`src/rtl/register_file_if.sv`:
```
// Register-file access bundle: write-back write port, two decode read ports,
// debug read port and last-retirement observation signals.
interface register_file_if #(
  parameter int DATA_W = 16,
  parameter int ADDR_W = 3
);
  // Write-back stage write port
  logic              RegWrite;
  logic [ADDR_W-1:0] WriteReg;
  logic [DATA_W-1:0] WriteData;
  // Decode stage read ports
  logic [ADDR_W-1:0] ReadReg1;
  logic [ADDR_W-1:0] ReadReg2;
  logic [DATA_W-1:0] ReadData1;
  logic [DATA_W-1:0] ReadData2;
  // Debug read port
  logic [ADDR_W-1:0] Dbg_Addr;
  logic [DATA_W-1:0] Dbg_Data;
  // Last committed write observation
  logic              Last_Valid;
  logic [ADDR_W-1:0] Last_WriteReg;
  logic [DATA_W-1:0] Last_WriteData;
  logic [15:0]       Write_Count;

  // Pipeline side: drives indices and write data, consumes read data.
  modport master (
    output RegWrite, WriteReg, WriteData, ReadReg1, ReadReg2, Dbg_Addr,
    input  ReadData1, ReadData2, Dbg_Data,
           Last_Valid, Last_WriteReg, Last_WriteData, Write_Count
  );

  // Register file side.
  modport slave (
    input  RegWrite, WriteReg, WriteData, ReadReg1, ReadReg2, Dbg_Addr,
    output ReadData1, ReadData2, Dbg_Data,
           Last_Valid, Last_WriteReg, Last_WriteData, Write_Count
  );
endinterface

```
`src/rtl/register_file.sv`:
```
// Architectural register file: 8 x 16-bit, R0 reads as zero and ignores
// writes. Two decode read ports with write-through bypass, a debug port
// without bypass, and a record of the most recent committed write.
module register_file #(
  parameter int DATA_W   = 16,
  parameter int ADDR_W   = 3,
  parameter int NUM_REGS = 8
) (
  input logic            clk,
  input logic            rst_n,
  register_file_if.slave bus
);

  logic [DATA_W-1:0] regs [NUM_REGS];
  logic              commit;
  logic [DATA_W-1:0] read_data1;
  logic [DATA_W-1:0] read_data2;
  logic [DATA_W-1:0] dbg_data;
  logic              last_valid;
  logic [ADDR_W-1:0] last_write_reg;
  logic [DATA_W-1:0] last_write_data;
  logic [15:0]       write_count;

  // A write to R0 is not a commit: it changes no state at all.
  assign commit = bus.RegWrite && (bus.WriteReg != '0);

  // Register array update; the whole array clears on reset.
  // NOTE: this array must be built from resettable flops, not a RAM macro,
  // because every register has to read back zero immediately after reset.
  // NOTE: sequential state uses non-blocking assignments only, so every
  // flop samples pre-edge values regardless of statement order.
  always_ff @(posedge clk or negedge rst_n) begin
    if (!rst_n) begin
      for (int i = 0; i < NUM_REGS; i++) begin
        regs[i] <= '0;
      end
    end else if (commit) begin
      regs[bus.WriteReg] <= bus.WriteData;
    end
  end

  // Last-retirement record and wrapping commit counter.
  always_ff @(posedge clk or negedge rst_n) begin
    if (!rst_n) begin
      last_valid      <= 1'b0;
      last_write_reg  <= '0;
      last_write_data <= '0;
      write_count     <= '0;
    end else if (commit) begin
      last_valid      <= 1'b1;
      last_write_reg  <= bus.WriteReg;
      last_write_data <= bus.WriteData;
      write_count     <= write_count + 16'd1;
    end
  end

  // Decode read ports: R0 is zero, a same-cycle write to the index forwards.
  // NOTE: each output gets a default first so no path leaves it unassigned
  // and no latch is inferred.
  always_comb begin
    read_data1 = '0;
    read_data2 = '0;
    if (bus.ReadReg1 != '0) begin
      if (bus.RegWrite && (bus.WriteReg == bus.ReadReg1)) begin
        read_data1 = bus.WriteData;
      end else begin
        read_data1 = regs[bus.ReadReg1];
      end
    end
    if (bus.ReadReg2 != '0) begin
      if (bus.RegWrite && (bus.WriteReg == bus.ReadReg2)) begin
        read_data2 = bus.WriteData;
      end else begin
        read_data2 = regs[bus.ReadReg2];
      end
    end
  end

  // Debug port shows only the stored value, never the in-flight write.
  always_comb begin
    dbg_data = '0;
    if (bus.Dbg_Addr != '0) begin
      dbg_data = regs[bus.Dbg_Addr];
    end
  end

  assign bus.ReadData1      = read_data1;
  assign bus.ReadData2      = read_data2;
  assign bus.Dbg_Data       = dbg_data;
  assign bus.Last_Valid     = last_valid;
  assign bus.Last_WriteReg  = last_write_reg;
  assign bus.Last_WriteData = last_write_data;
  assign bus.Write_Count    = write_count;

endmodule

```
`src/flat_wrapper.sv`:
```
// flat-port wrapper written by rule: the top's interface ports become plain ports
module register_file_flat 
#(
  parameter int DATA_W   = 16,
  parameter int ADDR_W   = 3,
  parameter int NUM_REGS = 8
)
  (clk, rst_n, bus_RegWrite, bus_WriteReg, bus_WriteData, bus_ReadReg1, bus_ReadReg2, bus_Dbg_Addr, bus_ReadData1, bus_ReadData2, bus_Dbg_Data, bus_Last_Valid, bus_Last_WriteReg, bus_Last_WriteData, bus_Write_Count);
  register_file_if #(.DATA_W(DATA_W), .ADDR_W(ADDR_W)) bus_i ();
  input logic clk;
  input logic rst_n;
  input wire logic [$bits(bus_i.RegWrite)-1:0] bus_RegWrite;
  input wire logic [$bits(bus_i.WriteReg)-1:0] bus_WriteReg;
  input wire logic [$bits(bus_i.WriteData)-1:0] bus_WriteData;
  input wire logic [$bits(bus_i.ReadReg1)-1:0] bus_ReadReg1;
  input wire logic [$bits(bus_i.ReadReg2)-1:0] bus_ReadReg2;
  input wire logic [$bits(bus_i.Dbg_Addr)-1:0] bus_Dbg_Addr;
  output wire logic [$bits(bus_i.ReadData1)-1:0] bus_ReadData1;
  output wire logic [$bits(bus_i.ReadData2)-1:0] bus_ReadData2;
  output wire logic [$bits(bus_i.Dbg_Data)-1:0] bus_Dbg_Data;
  output wire logic [$bits(bus_i.Last_Valid)-1:0] bus_Last_Valid;
  output wire logic [$bits(bus_i.Last_WriteReg)-1:0] bus_Last_WriteReg;
  output wire logic [$bits(bus_i.Last_WriteData)-1:0] bus_Last_WriteData;
  output wire logic [$bits(bus_i.Write_Count)-1:0] bus_Write_Count;
  assign bus_i.RegWrite = bus_RegWrite;
  assign bus_i.WriteReg = bus_WriteReg;
  assign bus_i.WriteData = bus_WriteData;
  assign bus_i.ReadReg1 = bus_ReadReg1;
  assign bus_i.ReadReg2 = bus_ReadReg2;
  assign bus_i.Dbg_Addr = bus_Dbg_Addr;
  assign bus_ReadData1 = bus_i.ReadData1;
  assign bus_ReadData2 = bus_i.ReadData2;
  assign bus_Dbg_Data = bus_i.Dbg_Data;
  assign bus_Last_Valid = bus_i.Last_Valid;
  assign bus_Last_WriteReg = bus_i.Last_WriteReg;
  assign bus_Last_WriteData = bus_i.Last_WriteData;
  assign bus_Write_Count = bus_i.Write_Count;
  register_file #(.DATA_W(DATA_W), .ADDR_W(ADDR_W), .NUM_REGS(NUM_REGS)) u_core (.clk(clk), .rst_n(rst_n), .bus(bus_i));
endmodule
```
`config.mk`:
```
export PLATFORM = asap7
export DESIGN_NAME = register_file_flat
export DESIGN_NICKNAME = d
export VERILOG_FILES = /design/src/rtl/register_file_if.sv /design/src/rtl/register_file.sv /design/src/flat_wrapper.sv
export SDC_FILE = /design/constraint.sdc
export NUM_CORES = 1
export LEC_CHECK = 0
export ABC_CLOCK_PERIOD_IN_PS = 270
export BUFFER_PORTS_ARGS = -buffer_cell BUFx4_ASAP7_75t_R
export CAP_MARGIN = 20
export CORE_UTILIZATION = 41
export CORNER = BC
export CTS_CLUSTER_DIAMETER = 10
export DETAILED_ROUTE_END_ITERATION = 12
export GPL_TIMING_DRIVEN = 0
export SLEW_MARGIN = 20
export SYNTH_ARGS = -nofsm -noshare
export SYNTH_HDL_FRONTEND = slang
export SYNTH_SLANG_ARGS = --single-unit
```
`constraint.sdc`:
```
# times in ps, capacitances in fF
create_clock -name clk -period 270 [get_ports clk]
set_input_delay 40.5 -clock clk [delete_from_list [all_inputs] [get_ports clk]]
set_output_delay 40.5 -clock clk [all_outputs]
set_load 0.5 [all_outputs]
```
==> results of run 1 <==
==> sequential cells by signal (all words and copies together), names as in the netlist <==
signal / flops
u_core.bus.Last_WriteData: 16
u_core.bus.Last_Valid: 1
u_core.bus.Write_Count: 16
u_core.regs: 112
u_core.bus.Last_WriteReg: 3
==> layout make-up <==
| type | instances | area [µm²] |
|---|---|---|
| flip-flops and latches | 148 | 56.10 |
| inverters | 108 | 4.782 |
| multi-input cells | 782 | 78.21 |
| well taps | 138 | 4.024 |
| tie cells | 148 | 6.474 |
| clock buffers | 23 | 4.491 |
| clock inverters | 6 | 0.5103 |
| plain buffers | 106 | 7.859 |
| repair buffers | 150 | 14.96 |
| fillers | 2020 | 174.7 |
==> synth_stat cells, types with 2 or more instances <==
| library cell | instances | share of area (%) |
|---|---|---|
| AND3x1 | 19 | 1.1 |
| AND2x2 | 50 | 3.0 |
| AO221x1 | 21 | 2.1 |
| AO32x1 | 16 | 1.3 |
| OR2x2 | 17 | 1.0 |
| AO22x1 | 3 | 0.27 |
| AO21x1 | 159 | 9.5 |
| OA21x2 | 107 | 7.4 |
| OR5x1 | 4 | 0.32 |
| OAI21x1 | 4 | 0.32 |
| DFFASRHQNx1 | 148 | 38 |
| AOI21x1 | 26 | 2.1 |
| XNOR2x2 | 13 | 1.4 |
| XNOR2x1 | 4 | 0.48 |
| INVx1 | 108 | 3.2 |
| NOR3x1 | 2 | 0.22 |
| OR3x1 | 20 | 1.2 |
| NAND2x1 | 125 | 7.4 |
| AOI22x1 | 5 | 0.50 |
| OR4x1 | 2 | 0.14 |
| OA222x2 | 11 | 1.3 |
| OR4x2 | 4 | 0.32 |
| AND4x1 | 5 | 0.35 |
| OA211x2 | 78 | 6.2 |
| BUFx2 | 107 | 5.3 |
| NOR2x1 | 83 | 4.9 |
| XOR2x2 | 2 | 0.22 |
==> power groups by stage <==
stage               Clock, mW  Combinational, mW  Sequential [mW]
floorplan                   0              0.847             1.13
global placement            0               1.11             1.17
detailed placement          0               1.12             1.16
CTS                     0.823               1.16             1.14
global route            0.848               1.28             1.14
finish                  0.814               1.23             1.13
==> layer usage <==
metal  vias up  share of wire, %
M5           0               2.0
M2        6929                37
M1        4403                 -
M4          92                12
M7           -                 0
M3         917                49
M6           0                 0
==> how the worst max path moves through the flow <==
stage | endpoint | slack [ps] | cells after the start
5_1_grt | bus_ReadData2[7] | 0.1 | 6
4_1_cts | bus_ReadData1[5] | 0.04 | 8
6_report | bus_ReadData1[5] | 4 | 8
3_3_place_gp | bus_ReadData1[6] | -4 | 8
3_5_place_dp | bus_ReadData1[5] | -4 | 8
2_1_floorplan | bus_ReadData1[10] | 48 | 7
==> worst max-delay path: stages <==
cell and delay [ps]:
BUFx2 24, INVx1 18, AND3x1 16, OA211x2 21, OA211x2 30, BUFx3 22
AO32x1 27, BUFx4 20
==> timing repair <==
action                                  in CTS  in global routing
hold buffers                                 5                  9
pin swaps                                    0                  7
endpoints found under the setup margin      21                 24
endpoints found under the hold margin       15                 20
setup buffers                               12                 29
gates resized for setup                      2                  7
cloned                                       0                  0
==> cell families (layout without fill, tap and decap cells) <==
family / count (synthesis) / count (layout) / synth area share [%]
other: 1 / 148 / 0.02975
AND/OR/NAND/NOR: 333 / 333 / 20.19
flip-flops: 148 / 148 / 38.16
XOR/XNOR: 19 / 19 / 2.112
AO/OA/AOI/OAI: 430 / 430 / 30.88
buffers and inverters: 216 / 393 / 8.618
==> metrics by stage <==
step | utilization (%) | hold WS, ps | power (mW)
2_1_floorplan | - | 23.60 | 1.973
3_3_place_gp | 47.39 | 42.16 | 2.279
3_5_place_dp | 47.66 | 43.13 | 2.287
4_1_cts | 49.49 | 0.08407 | 3.126
5_1_grt | 50.39 | 0.2093 | 3.267
6_report | 50.39 | 3.547 | 3.174
==> results by group, run 1 <==
Outcome
  – Outcome: completed

Timing
  – Setup Total Neg Slack: 0 ps
  – Final period util: 98.35%
  – Worst clock skew: 3.797 ps
  – Final-report setup violation count: 0
  – Slew margin rel.: 62.38%
  – Worst Tran Pin Value: 120.4 ps
  – Max-slew violation count: 0
  – FMAX: 3.766 GHz
  – Final Hold Fails: 0
  – Fin crit period: 265.6 ps
  – RSZ-0062 raised after global routing: false
  – Final setup margin: 4.443 ps

Global route
  – M2 Use GR: 27.97%
  – M3 GRT Util: 23.67%
  – Remaining Overflow, GRT: 0
  – Total GRT Usage: 11.82%
  – Largest net degree at the start of global routing: 56
  – M4 Track Usage GR: 3.673%
  – Vias in the first global route: 10,879
  – Global-route wire length before repair: 6312 µm
  – Global-route layer with the greatest usage: M2

Die
  – Starting Density: 41.75%
  – Core area: 352.1 µm²
  – Die width: 20.94 µm
  – Die area: 438.3 µm²
  – Row count: 69
  – Die span in y: 20.94 µm
  – I/O pins: 115

Placement
  – Count of input and output buffers: 92
  – Pre-CTS setup slack: -4.113 ps
  – Cells after DPL: 1,527
  – Final GP Congestion: 0.6087
  – Placed cell area: 167.8 µm²
  – DP Wirelength: 3366 µm

Route
  – ANT nets after route: 0
  – Vias per cell: 7.670
  – Routed len/inst: 2.674 µm
  – Residual DRC: 0
  – M4 WL: 508 µm
  – Post-Route WL: 4302 µm
  – M3 WL: 2093 µm
  – M2 wire length: 1612 µm
  – Violation count after the first detailed-route iteration: 362
  – Via count: 12,341
  – Pre-Repair DR Iteration Count: 4

Critical path
  – Critical-path maximum fanout: 10
  – Arr. time, crit path: 225 ps
  – Reg2Reg Depth: 6
  – CP startpoint: bus_ReadReg1[0]
  – CP Class: in2out
  – Worst EP required: 230 ps
  – Critical path endpoint category: output port
  – FF-to-FF Start: u_core.bus.Write_Count[0]
  – Reg-to-reg slack, setup: 38 ps
  – Critical Path Start Type: input pin
  – R2R Path End: u_core.bus.Write_Count[12]

Layout
  – Area grow syn2layout: 20.68%
  – Post-route insts no fill: 1,609
  – Total Nets Final: 1,492
  – Most common cell after layout, fill and taps aside: AO21x1
  – Share of cells above drive strength 1: 39.02%
  – Most frequent cells in the layout: AO21x1 (159), DFFASRHQNx1 (148), TIEHIx1 (148)
  – Cell area after layout: 177.4 µm²
  – ANT cells: 0

Min path
  – HP Class: in2reg
  – Worst hold stages: 2
  – Hold EP: u_core.regs[91]
  – Hold path start: bus_WriteData[11]

Synth
  – Ys async rst share: 100.0%
  – Seq cells post-synth: 148
  – Top_reg_cell synth: DFFASRHQNx1
  – Synth Cell Area: 147.0 µm²
  – Post-synth cell types: 31
  – Synthesis Warnings: 1
  – Mapped Cells: 1,147
  – Post-synthesis sequential area ratio: 38.16%
  – Mean Syn Cell Area: 0.1282 µm²

Power and ir drop
  – Clock Power Share: 25.7%
  – Power per cell area: 17,890 mW/mm²
  – Sw Pwr: 1.029 mW
  – Switching Fraction: 32.42%
  – Register share of total power: 35.7%
  – Power Internal: 2.145 mW
  – Cell leakage power: 95.02 nW
  – Combinational power share: 38.7%
  – VDD IR-drop max: 4946 µV

Clock network
  – CTS root buffer: BUFx4
  – Longest Clk Path Bufs: 2
  – Clock Sinks: 148
  – Clock Latency Late Sink: 66 ps
  – Cts bufs inserted: 17
  – CTS clk-pin slew, worst paths: 12 ps
  – CTS tree: built
  – H-tree lvl count: 4

Flow run
  – Max-cap violations: 0
No activity file was read; power rests on OpenSTA's default activity.
==> run 2: changes to the inputs <==
==> constraint.sdc (replaced) <==
# times in ps, capacitances in fF
create_clock -name clk -period 270 [get_ports clk]
set_input_delay 40.5 -clock clk [delete_from_list [all_inputs] [get_ports clk]]
set_output_delay 40.5 -clock clk [all_outputs]
set_load 2 [all_outputs]
==> results by group, run 2 (synthesized netlist as in run 1, its figures left out) <==
Power and ir drop
  – VDD IR-drop max: 5380 µV
  – Power per cell area: 18,180 mW/mm²
  – Clock Power Share: 25.2%
  – Cell leakage power: 95.55 nW
  – Combinational power share: 39.9%
  – Sw Pwr: 1.082 mW
  – Power Internal: 2.156 mW
  – Switching Fraction: 33.41%
  – Register share of total power: 34.9%

Placement
  – DP Wirelength: 3366 µm
  – Count of input and output buffers: 92
  – Final GP Congestion: 0.6087
  – Pre-CTS setup slack: -5.553 ps

Route
  – Residual DRC: 0
  – Vias per cell: 7.700
  – Via count: 12,436
  – Routed len/inst: 2.673 µm
  – Pre-Repair DR Iteration Count: 4
  – Post-Route WL: 4317 µm
  – Violation count after the first detailed-route iteration: 305
  – ANT nets after route: 0

Timing
  – Max-slew violation count: 0
  – Slew margin rel.: 62.66%
  – Fin crit period: 266.6 ps
  – Final period util: 98.75%
  – Final Hold Fails: 0
  – FMAX: 3.751 GHz
  – Final-report setup violation count: 0
  – Worst clock skew: 3.824 ps
  – Final setup margin: 3.382 ps
  – RSZ-0062 raised after global routing: false
  – Worst Tran Pin Value: 119.5 ps

Clock network
  – Cts bufs inserted: 17
  – CTS clk-pin slew, worst paths: 12 ps
  – H-tree lvl count: 4
  – CTS root buffer: BUFx4
  – Longest Clk Path Bufs: 2
  – CTS tree: built
  – Clock Latency Late Sink: 66 ps
  – Clock Sinks: 148

Critical path
  – Critical path endpoint category: output port
  – Slowest-stage cell, CP: OR3x2
  – Crit-path cells: BUFx4 -> BUFx2 -> XOR2x2 -> OR3x2 -> BUFx3 -> OA21x2 -> OA21x2 -> BUFx4
  – R2R Path End: u_core.bus.Write_Count[12]
  – FF-to-FF Start: u_core.bus.Write_Count[0]
  – Arr. time, crit path: 226 ps
  – Crit path largest cell delay: 33 ps
  – CP top delay family: buffers and inverters
  – Critical-path maximum fanout: 10
  – Critical Path Start Type: input pin
  – CP Class: in2out
  – Worst EP required: 230 ps
  – Reg2Reg Depth: 6
  – WP buf/inv: 4
  – Reg-to-reg slack, setup: 38 ps
  – Worst path depth: 8

Die
  – Starting Density: 41.75%
  – I/O pins: 115
  – Die span in y: 20.94 µm
  – Die width: 20.94 µm
  – Core area: 352.1 µm²
  – Die area: 438.3 µm²
  – Row count: 69

Layout
  – Total Nets Final: 1,498
  – Most common cell after layout, fill and taps aside: AO21x1
  – Reg with most FFs: u_core.regs
  – ANT cells: 0
  – Final Util: 50.57%
  – Area grow syn2layout: 21.11%
  – Most frequent cells in the layout: AO21x1 (159), DFFASRHQNx1 (148), TIEHIx1 (148)
  – Share of cells above drive strength 1: 39.47%
  – Max reg flops: 112

Min path
  – Worst hold stages: 2
  – Hold path start: bus_WriteData[11]
  – HP Class: in2reg
  – Hold EP: u_core.regs[91]

Flow run
  – Max-cap violations: 0

Global route
  – Remaining Overflow, GRT: 0
  – Vias in the first global route: 10,899
  – Total GRT Usage: 11.82%
  – Largest net degree at the start of global routing: 56
  – Global-route wire length before repair: 6315 µm

Outcome
  – Outcome: completed
run 2: timing repair:
item                       CTS  global route
hold buffers                 5             9
setup buffers               15            32
setup endpoints to repair   23            26
gates cloned                 0             0
gates resized for setup      2            15
hold endpoints to repair    15            20
pin swaps                    0             4
run 2: cell type report:
| class | count | area [µm²] |
|---|---|---|
| clock buffer | 23 | 4.491 |
| buffer | 106 | 7.859 |
| sequential | 148 | 56.10 |
| inverter | 108 | 4.826 |
| fill | 2018 | 174.1 |
| clock inverter | 6 | 0.5103 |
| timing repair buffer | 156 | 15.56 |
| tie | 148 | 6.474 |
| tap | 138 | 4.024 |
| multi-input combinational | 782 | 78.21 |
run 2: power groups by stage:
stage	Sequential, mW	Combinational (mW)	Clock (mW)
6_report	1.13	1.29	0.814
5_1_grt	1.14	1.34	0.848
4_1_cts	1.14	1.22	0.823
3_5_place_dp	1.16	1.17	0
3_3_place_gp	1.17	1.16	0
2_1_floorplan	1.13	0.897	0
run 2: per-stage QoR:
| stage | hold WS (ps) | instance area (µm²) | TNS, ps | total power [mW] | cells |
|---|---|---|---|---|---|
| after global routing | 0.2093 | 178.1 | 0 | 3.331 | 1615 |
| final | 3.354 | 178.1 | 0 | 3.237 | 1615 |
| after detailed placement | 43.13 | 167.8 | -53.14 | 2.337 | 1527 |
| after CTS | 0.08407 | 174.5 | 0 | 3.180 | 1575 |
| after global placement | 42.16 | 166.9 | -40.07 | 2.329 | 1524 |
| after floorplan | 23.60 | 153.4 | 0 | 2.022 | 1294 |
run 2: worst max path at each step:
stage / start / to / slack [ps]
after floorplan: bus_ReadReg1[0] / bus_ReadData1[10] / 43
after global placement: bus_WriteReg[2] / bus_ReadData1[6] / -5
after detailed placement: bus_WriteReg[2] / bus_ReadData1[5] / -6
after CTS: u_core.regs[102] / bus_ReadData2[6] / 0.1
after global routing: u_core.regs[34] / bus_ReadData1[2] / 0.04
final: bus_WriteReg[1] / bus_ReadData2[14] / 3
run 2: per-layer routing:
metal  part of all wire [%]  global-route usage [%]  up-vias  wire length [µm]
M1                        -                       -     4415                 -
M2                       38                   27.72     7066              1658
M3                       49                   23.72      873              2102
M4                       11                   3.852       82               467
M5                      2.0                   2.440        0                88
M6                        0                       0        0                 0
M7                        0                       0        -                 0
==> run 3: changes to the inputs <==
==> constraint.sdc (replaced) <==
# times in ps, capacitances in fF
create_clock -name clk -period 270 [get_ports clk]
set_input_delay 54 -clock clk [delete_from_list [all_inputs] [get_ports clk]]
set_output_delay 54 -clock clk [all_outputs]
set_load 2 [all_outputs]
==> results by group, run 3 (synthesized netlist as in run 1, its figures left out) <==
Die
  – Row count: 69
  – Die span in y: 20.94 µm
  – Starting Density: 41.75%
  – Die width: 20.94 µm
  – Core area: 352.1 µm²
  – I/O pins: 115
  – Die area: 438.3 µm²

Route
  – Residual DRC: 0
  – M4 WL: 488 µm
  – Post-Route WL: 4397 µm
  – Vias per cell: 7.653
  – Routed len/inst: 2.654 µm
  – Pre-Repair DR Iteration Count: 5
  – M2 wire length: 1651 µm
  – ANT nets after route: 0
  – Via count: 12,681
  – Violation count after the first detailed-route iteration: 338
  – M3 WL: 2168 µm

Clock network
  – Clock Latency Late Sink: 66 ps
  – CTS root buffer: BUFx4
  – Clock Sinks: 148
  – CTS clk-pin slew, worst paths: 12 ps
  – Cts bufs inserted: 17
  – Longest Clk Path Bufs: 2
  – CTS tree: built
  – H-tree lvl count: 4

Power and ir drop
  – VDD IR-drop max: 5037 µV
  – Cell leakage power: 101.7 nW
  – Power per cell area: 18,300 mW/mm²

Critical path
  – Critical Path Start Type: input pin
  – Arr. time, crit path: 221 ps
  – Worst EP required: 216 ps
  – CP Class: in2out
  – Critical path endpoint category: output port
  – Reg2Reg Depth: 6
  – Critical-path maximum fanout: 10

Timing
  – Final Hold Fails: 0
  – RSZ-0062 raised after global routing: true
  – Final hold slack: 11.16 ps
  – Fin crit period: 274.8 ps
  – Final period util: 101.8%
  – Worst Tran Pin Value: 106.9 ps
  – FMAX: 3.639 GHz
  – Worst clock skew: 3.782 ps
  – Final-report setup violation count: 17
  – Max-slew violation count: 0
  – Final setup margin: -4.816 ps
  – Slew margin rel.: 66.60%

Layout
  – Area grow syn2layout: 25.24%
  – Total Nets Final: 1,540
  – FF/Latch Area: 56.10 µm²
  – Area occupied by multi-input gates: 78.34 µm²
  – Share of cells above drive strength 1: 41.67%
  – Most frequent cells in the layout: AO21x1 (159), DFFASRHQNx1 (148), TIEHIx1 (148)
  – Most common cell after layout, fill and taps aside: AO21x1
  – ANT cells: 0
  – Max reg flops: 112
  – Filler cell count: 2,000
  – Reg with most FFs: u_core.regs

Outcome
  – Failing checks: setup timing
  – Outcome: complete, but fails checks

Flow run
  – Max-cap violations: 0

Global route
  – Remaining Overflow, GRT: 0
  – Vias in the first global route: 11,273
  – Total GRT Usage: 12.10%
  – Largest net degree at the start of global routing: 56
  – Global-route wire length before repair: 6471 µm

Min path
  – Worst hold stages: 2
  – HP Class: in2reg

Placement
  – Count of input and output buffers: 92
  – DP Wirelength: 3366 µm
  – Pre-CTS setup slack: -32.55 ps
  – Final GP Congestion: 0.6087
[run 3: cell types whose count changed in the layout (fill, tap and decap cells not counted), sizes merged]
| cell | before | now |
|---|---|---|
| BUF | 285 | 327 |
[run 3: cell type report]
cell class              count  share of cell area [%]
clock inverters             6                  0.2772
flip-flops and latches    148                   30.47
plain buffers             104                   4.411
multi-input cells         782                   42.55
tie cells                 148                   3.516
clock buffers              23                   2.439
well taps                 138                   2.186
repair buffers            200                   11.47
inverters                 108                   2.677
[run 3: stage by stage]
stage	TNS, ps	utilization (%)	power (mW)	cells	instance area (µm²)
after floorplan	0	-	2.022	1294	153.4
after global placement	-649.6	47.39	2.329	1524	166.9
after detailed placement	-668.3	47.66	2.337	1527	167.8
after CTS	-59.65	51.65	3.325	1642	181.9
after global routing	-203.7	52.29	3.461	1657	184.1
final	-38.36	52.29	3.370	1657	184.1
[run 3: metal layers]
| metal | global-route usage, % | share of wire (%) |
|---|---|---|
| M2 | 28.17 | 38 |
| M3 | 24.63 | 49 |
| M4 | 3.682 | 11 |
| M5 | 2.496 | 1.9 |
| M6 | 0 | 0 |
| M7 | 0 | 0.091 |
[run 3: report_power, final]
part	switching [mW]	total [mW]	leakage (nW)	internal (mW)
registers	0.174	1.12	17.5	0.941
logic	0.606	1.44	79.6	0.832
clock network	0.341	0.817	4.62	0.476
[run 3: worst max-delay path, cell delays in order]
cell	delay [ps]
BUFx2	26
BUFx4f	27
NAND2x1	8
OA211x2	26
AO21x1	17
OA222x2	23
OA21x2	19
BUFx6f	13
[run 3: path summary, 6_finish.rpt]
check | start | to | slack (ps)
min in group asynchronous | rst_n | u_core.regs[107] | 15
min | bus_WriteReg[1] | u_core.bus.Last_WriteReg[1] | 11
max in group asynchronous | rst_n | u_core.bus.Last_WriteReg[0] | 178
min reg2reg | u_core.bus.Write_Count[15] | u_core.bus.Write_Count[15] | 43
max | bus_ReadReg2[1] | bus_ReadData2[9] | -5
max reg2reg | u_core.bus.Write_Count[0] | u_core.bus.Write_Count[12] | 38
[run 3: timing repair]
item | in CTS | in global routing
setup buffers | 86 | 15
resized for setup | 75 | 50
cloned | 1 | 1
setup endpoints to repair | 35 | 48
pin swaps | 56 | 49
endpoints found under the hold margin | 5 | 0
hold buffers | 2 | 0
